[src/rtl/fg_prog_pkg.sv]
// Shared types and constants for the floating-gate tile programming sequencer.
// Holds FSM states, operation mode encodings and default sizing.
package fg_prog_pkg;

    typedef enum logic [2:0] {
        IDLE,
        SETUP,
        PULSE,
        GAP,
        MEAS,
        DONE
    } state_t;

    localparam logic [1:0] MODE_MEAS = 2'b00;
    localparam logic [1:0] MODE_INJ  = 2'b01;

    localparam int DEF_ROWS    = 10;
    localparam int DEF_COLS    = 22;
    localparam int DEF_ISLANDS = 2;
    localparam int DEF_SETTLE  = 4;
    localparam int DEF_PW      = 16;

endpackage

[src/rtl/fg_prog_timer.sv]
// Loadable down-counter shared by the settle, pulse and gap intervals.
// o_zero is high when the loaded interval has fully elapsed.
module fg_prog_timer #(
    parameter int W = 16
) (
    input  logic         clk,
    input  logic         rst,
    input  logic         i_load,
    input  logic [W-1:0] i_val,
    output logic         o_zero
);

    logic [W-1:0] r_cnt;

    always_ff @(posedge clk) begin
        if (rst) begin
            r_cnt <= '0;
        end else if (i_load) begin
            r_cnt <= i_val;
        end else if (r_cnt != '0) begin
            r_cnt <= r_cnt - 1'b1;
        end
    end

    assign o_zero = (r_cnt == '0);

endmodule

[src/rtl/fg_tile_prog_seq.sv]
// Sequencer that addresses one floating-gate cell, applies injection
// pulses separated by settle gaps, then strobes a current measurement.
module fg_tile_prog_seq
    import fg_prog_pkg::*;
#(
    parameter int ROWS    = DEF_ROWS,
    parameter int COLS    = DEF_COLS,
    parameter int ISLANDS = DEF_ISLANDS,
    parameter int SETTLE  = DEF_SETTLE,
    parameter int PW      = DEF_PW,
    localparam int IW = (ISLANDS > 1) ? $clog2(ISLANDS) : 1,
    localparam int RW = (ROWS > 1) ? $clog2(ROWS) : 1,
    localparam int CW = (COLS > 1) ? $clog2(COLS) : 1
) (
    input  logic               clk,
    input  logic               rst,
    input  logic               cmd_valid,
    output logic               cmd_ready,
    input  logic [IW-1:0]      cmd_island,
    input  logic [RW-1:0]      cmd_row,
    input  logic [CW-1:0]      cmd_col,
    input  logic [1:0]         cmd_mode,
    input  logic [PW-1:0]      cmd_pulses,
    input  logic [PW-1:0]      cmd_width,
    output logic [ISLANDS-1:0] island_sel,
    output logic [RW-1:0]      row_addr,
    output logic [CW-1:0]      col_addr,
    output logic               dec_en,
    output logic               prog_en,
    output logic               drain_sel,
    output logic               inj_pulse,
    output logic               meas_strobe,
    output logic               done_valid,
    input  logic               done_ready,
    output logic               done_err
);

    localparam logic [RW:0]   ROW_LIM   = (RW + 1)'(ROWS);
    localparam logic [CW:0]   COL_LIM   = (CW + 1)'(COLS);
    localparam logic [IW:0]   ISL_LIM   = (IW + 1)'(ISLANDS);
    localparam logic [PW-1:0] SETTLE_M1 = PW'(SETTLE - 1);

    state_t        r_state;
    state_t        w_next;
    logic [IW-1:0] r_island;
    logic [RW-1:0] r_row;
    logic [CW-1:0] r_col;
    logic          r_inj;
    logic          r_err;
    logic [PW-1:0] r_pulses;
    logic [PW-1:0] r_width;

    logic          w_err;
    logic          w_accept;
    logic          w_active;
    logic          w_load;
    logic [PW-1:0] w_load_val;
    logic [PW-1:0] w_wlen;
    logic          w_zero;
    logic          w_pulse_done;

    assign w_err = ({1'b0, cmd_row} >= ROW_LIM)
                 || ({1'b0, cmd_col} >= COL_LIM)
                 || ({1'b0, cmd_island} >= ISL_LIM)
                 || cmd_mode[1];

    assign w_accept = cmd_valid && cmd_ready;

    // Zero width still produces a single-cycle pulse.
    assign w_wlen = (r_width == '0) ? '0 : r_width - 1'b1;

    fg_prog_timer #(.W(PW)) u_timer (
        .clk    (clk),
        .rst    (rst),
        .i_load (w_load),
        .i_val  (w_load_val),
        .o_zero (w_zero)
    );

    always_ff @(posedge clk) begin
        if (rst) begin
            r_state <= IDLE;
        end else begin
            r_state <= w_next;
        end
    end

    always_comb begin
        w_next       = r_state;
        w_load       = 1'b0;
        w_load_val   = SETTLE_M1;
        w_pulse_done = 1'b0;
        cmd_ready    = 1'b0;
        inj_pulse    = 1'b0;
        meas_strobe  = 1'b0;
        done_valid   = 1'b0;
        done_err     = 1'b0;
        unique case (r_state)
            IDLE: begin
                cmd_ready = 1'b1;
                if (cmd_valid) begin
                    if (w_err) begin
                        w_next = DONE;
                    end else begin
                        w_next = SETUP;
                        w_load = 1'b1;
                    end
                end
            end
            SETUP: begin
                if (w_zero) begin
                    if (r_inj && (r_pulses != '0)) begin
                        w_next     = PULSE;
                        w_load     = 1'b1;
                        w_load_val = w_wlen;
                    end else begin
                        w_next = MEAS;
                    end
                end
            end
            PULSE: begin
                inj_pulse = 1'b1;
                if (w_zero) begin
                    w_next       = GAP;
                    w_load       = 1'b1;
                    w_pulse_done = 1'b1;
                end
            end
            GAP: begin
                if (w_zero) begin
                    if (r_pulses != '0) begin
                        w_next     = PULSE;
                        w_load     = 1'b1;
                        w_load_val = w_wlen;
                    end else begin
                        w_next = MEAS;
                    end
                end
            end
            MEAS: begin
                meas_strobe = 1'b1;
                w_next      = DONE;
            end
            DONE: begin
                done_valid = 1'b1;
                done_err   = r_err;
                if (done_ready) begin
                    w_next = IDLE;
                end
            end
            default: begin
                w_next = IDLE;
            end
        endcase
    end

    always_ff @(posedge clk) begin
        if (rst) begin
            r_island <= '0;
            r_row    <= '0;
            r_col    <= '0;
            r_inj    <= 1'b0;
            r_err    <= 1'b0;
            r_pulses <= '0;
            r_width  <= '0;
        end else if (w_accept) begin
            r_island <= cmd_island;
            r_row    <= cmd_row;
            r_col    <= cmd_col;
            r_inj    <= (cmd_mode == MODE_INJ);
            r_err    <= w_err;
            r_pulses <= cmd_pulses;
            r_width  <= cmd_width;
        end else if (w_pulse_done && (r_pulses != '0)) begin
            r_pulses <= r_pulses - 1'b1;
        end
    end

    assign w_active = (r_state == SETUP) || (r_state == PULSE)
                   || (r_state == GAP) || (r_state == MEAS);

    always_comb begin
        island_sel = '0;
        if (w_active) begin
            island_sel[r_island] = 1'b1;
        end
    end

    assign row_addr  = w_active ? r_row : '0;
    assign col_addr  = w_active ? r_col : '0;
    assign dec_en    = w_active;
    assign prog_en   = w_active;
    assign drain_sel = w_active && r_inj;

endmodule
[config.mk]
export PLATFORM = asap7
export DESIGN_NAME = fg_tile_prog_seq
export DESIGN_NICKNAME = d
export VERILOG_FILES = /design/src/rtl/fg_prog_pkg.sv /design/src/rtl/fg_prog_timer.sv /design/src/rtl/fg_tile_prog_seq.sv
export SDC_FILE = /design/constraint.sdc
export NUM_CORES = 1
export LEC_CHECK = 0
export ABC_AREA = 1
export BUFFER_PORTS_ARGS = -buffer_cell BUFx2_ASAP7_75t_R
export CAP_MARGIN = 20
export CORE_ASPECT_RATIO = 0.9
export CORE_MARGIN = 1
export CORE_UTILIZATION = 45
export CORNER = TC
export DETAILED_ROUTE_END_ITERATION = 8
export HOLD_SLACK_MARGIN = 5.0
export PLACE_DENSITY = 0.65
export SYNTH_ARGS = -nofsm -noshare
export SYNTH_HDL_FRONTEND = slang
export SYNTH_SLANG_ARGS = --single-unit
[constraint.sdc]
# times in ps, capacitances in fF
create_clock -name clk -period 365 [get_ports clk]
set_clock_uncertainty 15 [all_clocks]
set_input_delay 0 -clock clk [delete_from_list [all_inputs] [get_ports clk]]
set_output_delay 0 -clock clk [all_outputs]
set_load 3 [all_outputs]
==> results.yml, run 1 <==
run_status:
  outcome: "finished, final reports clean"
floorplanning:
  start_util: 0.4579
  core_area_um2: 137.5
  die_y_um: 13.22
  dieArea_um2: 191.3
  pin_count: 67
  num_rows: 41
  die_x_um: 14.47
global_route:
  grt_usage: 0.08954
  grt_pass1_wl_mm: 2.219
  grt_pass1_vias: 4864
  gr-total-overflow: 0
  grt_max_degree: 46
route:
  avgRoutedWirePerCell_um: 1.619
  drtIter0Drc: 99
  drcViolationCount: 0
  via_per_inst: 6.200
  wl_mm: 1.345
  dr.pass1.iters: 3
  dr_total_vias: 5152
  antenna_left: 0
synth:
  netlist_instances: 527
  synth-seq-cells: 63
  yosys_warnings: 1
  synth_cell_types: 30
  netlist_area_um2: 62.96
  synth_fp_nets: 575
  syn_area_per_cell_um2: 0.1195
  yosysSeqAreaShare: 0.2918
cells_and_area:
  syn_to_final_growth_pct: 30.45
  drive_above_1_share: 0.5020
  insertedDiodeCount: 0
  n_fill_cell: 709
  nets: 792
  final_cell_mix: "BUFx2, NAND2x1, DFFHQNx1, INVx1, OA21x2"
  mostFrequentLayoutCell: "BUFx2"
critical_path:
  cp-end-kind: "flip-flop"
  cp_data_arrival_time_ps: 383
  r2r-start: "u_timer.r_cnt[0]"
  worstPathMaxFanout: 24
  cp_data_required_time_ps: 401
  timing.rr.end: "r_pulses[2]"
  worstSetupStartpointType: "flip-flop"
  criticalPathCategory: "flip-flop to flip-flop"
  r2r_setup_slack_ps: 18
  reg2reg_depth: 11
pwr:
  share_comb_of_total_power: 0.638
  leakagePower_nw: 70.17
  power_frac_clock: 0.107
  power.switching_uw: 690.1
  power_mw: 1.542
  power_frac_seq: 0.255
  ir_drop_v: 0.005232
  cellPowerDensity_mw_per_mm2: 18780
  power.internal_uw: 851.8
  p_sw_frac: 0.4475
sta:
  tightest_slew_ps: 89.35
  fin_crit_sh: 0.9517
  grt_setup_unrepaired: "false"
  final-hold-violation-count: 0
  slew_headroom: 0.7208
  fin_tns_setup_ps: 0
  slew_viol_final: 0
  setup_viol: 0
  fmax_mhz: 2879
  setup_ws_ps: 17.64
  layout_min_cycle_time_ps: 347.4
cts:
  clock-root-buffer: "BUFx4"
  cts-htree-levels: 3
  cts_tree: "built"
  cts_buffer_depth: 2
  clk_latency_ps: 63
  clk_pin_slew_ps: 22
  cts_buffers: 9
  cts.sinks: 63
run:
  max_cap_violations: 0
placed_design:
  port_buffers: 66
  gp_congestion: 0.5492
  hpwl_um: 924.7
  dp_slack_ps: 30.15
worst_hold_path:
  holdPathEnd: "r_pulses[12]"
  hp-class: "input pin to flip-flop"
  hp-start: "cmd_pulses[12]"
  holdPathStages: 7
## worst max-delay path, stage by stage (launching register included)
cell	delay, ps
DFFHQNx1	65
NAND2x2	28
NOR2x2	24
NAND2x2	30
NOR2x2	24
NAND2x1	23
OAI21x1	14
BUFx6f	30
AOI21x1	17
BUFx2	20
OA21x2	20
BUFx2	17
## registers in the layout, indices dropped and copies added (netlist names)
register       flops
r_island           1
r_state            3
r_col              5
r_row              4
u_timer.r_cnt     16
r_err              1
r_width           16
r_inj              1
r_pulses          16
## Yosys cell counts
cell type / instances / share of area
NAND2x1: 82 / 0.11
DFFHQNx1: 63 / 0.29
INVx1: 60 / 0.042
OA21x2: 49 / 0.079
AOI21x1: 46 / 0.085
NOR2x1: 46 / 0.064
OAI21x1: 33 / 0.061
AND2x2: 29 / 0.040
BUFx2: 17 / 0.020
XOR2x2: 12 / 0.031
OA211x2: 11 / 0.020
OR3x1: 11 / 0.015
AO21x1: 10 / 0.014
NOR2x2: 8 / 0.019
NAND2x2: 7 / 0.016
NAND3x1: 6 / 0.015
AND3x1: 5 / 0.0069
NOR3x1: 5 / 0.013
OR2x2: 5 / 0.0069
XNOR2x2: 5 / 0.013
INVx3: 4 / 0.0046
AOI211x1: 3 / 0.0083
BUFx3: 2 / 0.0028
BUFx6f: 2 / 0.0046
AO22x1: 1 / 0.0021
AOI22x1: 1 / 0.0023
BUFx12f: 1 / 0.0042
BUFx4f: 1 / 0.0019
INVx2: 1 / 0.00093
OR4x1: 1 / 0.0016
## layer usage
layer | track usage | vias up | wire length [um]
M1 | - | 2129 | -
M7 | 0 | - | 0
M4 | 0.02816 | 45 | 107
M6 | 0 | 0 | 0
M3 | 0.1681 | 228 | 618
M2 | 0.2122 | 2750 | 575
M5 | 0.03149 | 0 | 43
## cells by family (layout without fill, tap and decap cells)
kind of cell,count (synthesis),after routing,share of synthesized area
AO/OA/AOI/OAI,154,154,0.2728
buffers and inverters,88,310,0.08036
flip-flops,63,63,0.2918
AND/OR/NAND/NOR,205,205,0.3117
XOR/XNOR,17,17,0.04331
## cell type report
type | instances | area (um2) | share of cell area
multi-input cells | 376 | 39.53 | 0.4813
well taps | 82 | 2.391 | 0.02911
flip-flops and latches | 63 | 18.37 | 0.2237
repair buffers | 229 | 17.00 | 0.2070
clock buffers | 15 | 1.793 | 0.02184
clock inverters | 1 | 0.07290 | 0.0008876
inverters | 65 | 2.974 | 0.03622
## power groups by stage
stage / clock network (mW) / logic (mW) / registers, mW
after global routing: 0.174 / 1.03 / 0.399
after CTS: 0.167 / 0.974 / 0.394
final: 0.165 / 0.983 / 0.394
after detailed placement: 0 / 0.911 / 0.403
after floorplan: 0 / 0.822 / 0.394
after global placement: 0 / 0.906 / 0.402
## timing repair
| action | 4_1_cts | 5_1_grt |
|---|---|---|
| setup endpoints to repair | 0 | 0 |
| resized for setup | 0 | 0 |
| setup buffers | 0 | 0 |
| hold buffers | 137 | 17 |
| endpoints found under the hold margin | 50 | 13 |
## worst max-delay path by stage
stage                           from                end  slack [ps]
CTS                 u_timer.r_cnt[0]        r_pulses[2]          19
global placement    u_timer.r_cnt[0]        r_pulses[6]          36
global route        u_timer.r_cnt[0]        r_pulses[2]           5
finish              u_timer.r_cnt[0]        r_pulses[2]          18
floorplan                 r_state[1]  u_timer.r_cnt[10]          50
detailed placement        r_state[2]  u_timer.r_cnt[11]          30
## through the flow
stage	instances	instance area, um2	util	hold WS (ps)
global placement	661	69.04	0.5021	12.12
detailed placement	661	69.04	0.5021	12.13
global route	831	82.13	0.5973	6.359
floorplan	527	62.96	-	-7.846
CTS	814	80.89	0.5883	-38.95
finish	831	82.13	0.5973	8.633
(Power assumes the default switching activity.)
==> inputs of run 2 (changes only) <==
Settings changed: CORE_MARGIN 1 to 0.5.
==> results.yml, run 2 (synthesis results as in run 1) <==
run_status:
  outcome: "finished, final reports clean"
global_route:
  grt_pass1_wl_mm: 2.143
  grt_max_degree: 47
  gr-total-overflow: 0
  grt_usage: 0.1015
  grt_pass1_vias: 4855
critical_path:
  cp_cell_sequence: "NAND2x2 -> NOR2x2 -> NAND2x2 -> NOR2x2 -> NAND2x1 -> OAI21x1 -> BUFx6f -> AOI21x1 -> BUFx2 -> OA21x2 -> BUFx2"
  r2r-start: "u_timer.r_cnt[0]"
  slowest_stage: "DFFHQNx1"
  criticalPathCategory: "flip-flop to flip-flop"
  cp_data_required_time_ps: 401
  slowest_delay_ps: 65
  cp-end-kind: "flip-flop"
  r2r_setup_slack_ps: 16
  cp-startpoint: "u_timer.r_cnt[0]"
  worstSetupStartpointType: "flip-flop"
  worstPathMaxFanout: 24
  cp_data_arrival_time_ps: 385
cts:
  cts-htree-levels: 3
  cts_buffer_depth: 2
  cts_setup_buffers: 0
  clk_latency_ps: 63
  cts_buffers: 9
  clock-root-buffer: "BUFx4"
  cts.sinks: 63
  clk_pin_slew_ps: 23
  cts_tree: "built"
route:
  wl_mm: 1.313
  dr_total_vias: 5185
  antenna_left: 0
  dr.pass1.iters: 3
  avgRoutedWirePerCell_um: 1.572
  drcViolationCount: 0
  via_per_inst: 6.210
  drtIter0Drc: 79
placed_design:
  dp_slack_ps: 28.24
  port_buffers: 66
  gp_congestion: 0.5591
  hpwl_um: 897.3
floorplanning:
  core_area_um2: 137.5
  die_y_um: 12.22
  pin_count: 67
  start_util: 0.4579
  num_rows: 41
  dieArea_um2: 164.6
  die_x_um: 13.47
cells_and_area:
  n_fill_cell: 717
  final_cell_mix: "BUFx2, NAND2x1, DFFHQNx1, INVx1, OA21x2"
  regArea_um2: 18.37
  mostFrequentLayoutCell: "BUFx2"
  top_regs: "r_pulses x16, r_width x16, u_timer.r_cnt x16"
  nets: 797
  fin_util: 0.5989
  syn_to_final_growth_pct: 30.80
  drive_above_1_share: 0.5046
  multi_input_area_um2: 39.53
  insertedDiodeCount: 0
sta:
  tightest_slew_ps: 97.70
  layout_min_cycle_time_ps: 348.9
  setup_ws_ps: 16.13
  setup_viol: 0
  grt_setup_unrepaired: "false"
  holdWs_ps: 6.426
  slew_headroom: 0.6947
  fin_tns_setup_ps: 0
  fin_crit_sh: 0.9558
  slew_viol_final: 0
  fmax_mhz: 2866
  final-hold-violation-count: 0
pwr:
  p_sw_frac: 0.4511
  cellPowerDensity_mw_per_mm2: 18640
  power_frac_seq: 0.256
  leakagePower_nw: 70.37
  power_frac_clock: 0.097
  power.internal_uw: 842.5
  power_mw: 1.535
  share_comb_of_total_power: 0.647
  power.switching_uw: 692.6
  ir_drop_v: 0.005416
run:
  max_cap_violations: 0
worst_hold_path:
  hp-start: "rst"
  hp-class: "input pin to flip-flop"
==> run 2: changes by cell type in the layout (fill, tap and decap cells not counted) <==
cell,delta
BUFx10,-2
BUFx2,+4
BUFx3,-3
BUFx4f,+2
BUFx6f,+2
INVx3,+1
==> run 2: per-layer routing <==
layer,global-route usage,wire (um)
M3,0.2002,641
M7,0,0
M5,0.03119,36
M2,0.2412,541
M6,0,0
M4,0.02272,94
==> run 2: path summary, 6_finish.rpt <==
kind                       end  depth (start not counted)
hold reg to reg   r_pulses[12]                          1
setup / recovery   r_pulses[2]                         11
setup reg to reg   r_pulses[2]                         11
hold / removal      r_state[2]                          6
==> run 2: metrics by stage <==
stage	cell area (um2)	std cells
4_1_cts	80.67	812
3_3_place_gp	69.07	660
3_5_place_dp	69.07	660
5_1_grt	82.35	835
2_1_floorplan	62.96	527
6_report	82.35	835
==> run 2: layout make-up <==
cell class                      instances  area share
Timing Repair Buffer                  234      0.2121
Clock inverter                          2    0.001771
Clock buffer                           13     0.01788
Multi-Input combinational cell        376      0.4800
Inverter                               65     0.03612
Tap cell                               82     0.02904
Sequential cell                        63      0.2231
==> run 2: what timing repair did <==
action	4_1_cts	5_1_grt
hold endpoints to repair	63	32
resized for setup	0	0
hold buffers	137	23
==> run 2: critical path, delay by kind of cell (launching register included) <==
kind                   cells  cell delay [ps]
buffers and inverters      3               70
and+or+nand+nor            5              129
AOI/OAI and AO/OA          3               53
DFF                        1               65
==> run 2: power groups by stage <==
| stage | combinational (mW) | sequential (mW) | clock [mW] |
|---|---|---|---|
| after CTS | 0.985 | 0.394 | 0.150 |
| final | 0.993 | 0.394 | 0.149 |
| after global placement | 0.906 | 0.402 | 0 |
| after global routing | 1.04 | 0.399 | 0.157 |
| after detailed placement | 0.913 | 0.403 | 0 |
| after floorplan | 0.822 | 0.394 | 0 |
==> inputs of run 3 (changes only) <==
Settings changed: CORE_ASPECT_RATIO 0.9 to 1.2.
==> results.yml, run 3 (synthesis results as in run 1) <==
run_status:
  outcome: "finished, final reports clean"
global_route:
  grt_pass1_vias: 5111
  gr-total-overflow: 0
  grt_usage: 0.1004
  grt_pass1_wl_mm: 2.146
  grt_max_degree: 43
sta:
  tightest_slew_ps: 136.0
  final-hold-violation-count: 0
  fin_tns_setup_ps: 0
  grt_setup_unrepaired: "false"
  fmax_mhz: 2824
  setup_viol: 0
  layout_min_cycle_time_ps: 354.1
  slew_viol_final: 0
  fin_crit_sh: 0.9700
  holdWs_ps: 6.267
  setup_ws_ps: 10.93
  slew_headroom: 0.5751
critical_path:
  slowest_delay_ps: 73
  worstSetupStartpointType: "flip-flop"
  cp_cell_sequence: "NAND2x2 -> NOR2x2 -> NAND2x2 -> BUFx3 -> OA21x2 -> BUFx2 -> OA21x2 -> BUFx2"
  cp_data_arrival_time_ps: 392
  cp-startpoint: "r_state[1]"
  path_buf_inv: 3
  critPathTopFamily: "buffers and inverters"
  worstPathMaxFanout: 42
  cp_data_required_time_ps: 403
  cp-endpoint: "r_width[2]"
  slowest_stage: "DFFHQNx1"
  worstSetupPathDepth: 8
  criticalPathCategory: "flip-flop to flip-flop"
  reg2reg_depth: 8
  r2r-start: "r_state[1]"
  r2r_setup_slack_ps: 11
  timing.rr.end: "r_width[2]"
  cp-end-kind: "flip-flop"
route:
  antenna_left: 0
  wl_mm: 1.312
  drtIter0Drc: 58
  dr.pass1.iters: 2
  avgRoutedWirePerCell_um: 1.542
  via_per_inst: 5.971
  dr_total_vias: 5081
  drcViolationCount: 0
cells_and_area:
  insertedDiodeCount: 0
  syn_to_final_growth_pct: 33.21
  nets: 800
  top_regs: "r_pulses x16, r_width x16, u_timer.r_cnt x16"
  fin_util: 0.6150
  drive_above_1_share: 0.5073
  final_cell_mix: "BUFx2, NAND2x1, DFFHQNx1, INVx1, OA21x2"
  mostFrequentLayoutCell: "BUFx2"
  n_fill_cell: 742
cts:
  cts_buffer_depth: 2
  clk_latency_ps: 64
  clk_pin_slew_ps: 25
  cts_buffers: 9
  cts-htree-levels: 3
  cts_tree: "built"
  cts.sinks: 63
  clock-root-buffer: "BUFx4"
run:
  max_cap_violations: 0
worst_hold_path:
  hp-class: "input pin to flip-flop"
floorplanning:
  core_area_um2: 136.4
  num_rows: 47
  start_util: 0.4617
  dieArea_um2: 164.6
  die_y_um: 13.96
  pin_count: 67
  die_x_um: 11.80
pwr:
  leakagePower_nw: 72.34
  ir_drop_v: 0.007662
  cellPowerDensity_mw_per_mm2: 19220
  power_mw: 1.612
placed_design:
  dp_slack_ps: 24.13
  hpwl_um: 911
  gp_congestion: 0.5614
  port_buffers: 66
## run 3: cell types whose count changed in the layout (fill, tap and decap cells not counted)
cell	delta
INVx6	+2
INVx3	-2
INVx5	+2
BUFx4f	-3
BUFx24	+3
BUFx10	-1
BUFx3	+3
BUFx2	+2
BUFx6f	-2
## run 3: per-stage QoR
step           area [um2]  instances
5_1_grt             83.86        851
3_5_place_dp        69.39        673
3_3_place_gp        69.39        673
2_1_floorplan       62.96        527
6_report            83.86        851
4_1_cts             82.26        829
## run 3: routing by layer
metal	up-vias	GRT usage	routed length (um)
M1	2145	-	-
M2	2694	0.2014	487
M3	186	0.2276	724
M4	56	0.02297	62
M5	0	0.02954	37
M6	0	0	0
M7	-	0	0
## run 3: worst min-delay path by stage
| stage | start | endpoint | slack [ps] | cells past startpoint |
|---|---|---|---|---|
| 3_5_place_dp | cmd_pulses[0] | r_pulses[0] | 12 | 3 |
| 6_report | cmd_mode[1] | r_state[2] | 6 | 7 |
| 4_1_cts | cmd_pulses[1] | r_pulses[1] | -40 | 4 |
| 3_3_place_gp | cmd_pulses[0] | r_pulses[0] | 12 | 3 |
| 5_1_grt | cmd_col[1] | r_col[1] | 5 | 6 |
| 2_1_floorplan | cmd_pulses[0] | r_pulses[0] | -8 | 2 |
## run 3: worst reg2reg max path, delay by kind of cell, from the launching register on
kind	cells	stage delay, ps
buf+inv	3	96
compound gates	2	83
simple gates	3	77
flops	1	73
## run 3: what timing repair did
item / 4_1_cts / 5_1_grt
setup endpoints to repair: 0 / 1
resized for setup: 0 / 0
endpoints found under the hold margin: 54 / 19
setup buffers: 0 / 0
hold buffers: 140 / 22
## run 3: layout make-up
type,count,area (um2),share of cell area
Timing Repair Buffer,237,17.58,0.2097
Clock inverter,4,0.4374,0.005216
Tap cell,94,2.741,0.03268
Inverter,65,2.974,0.03547
Multi-Input combinational cell,376,39.53,0.4713
Clock buffer,12,2.231,0.02660
Sequential cell,63,18.37,0.2191
## run 3: report_power, final
group | total, mW | switching, mW | internal (mW) | leakage, nW
combinational | 0.994 | 0.553 | 0.441 | 54.4
sequential | 0.393 | 0.0649 | 0.328 | 14.2
clock | 0.224 | 0.0914 | 0.133 | 3.79
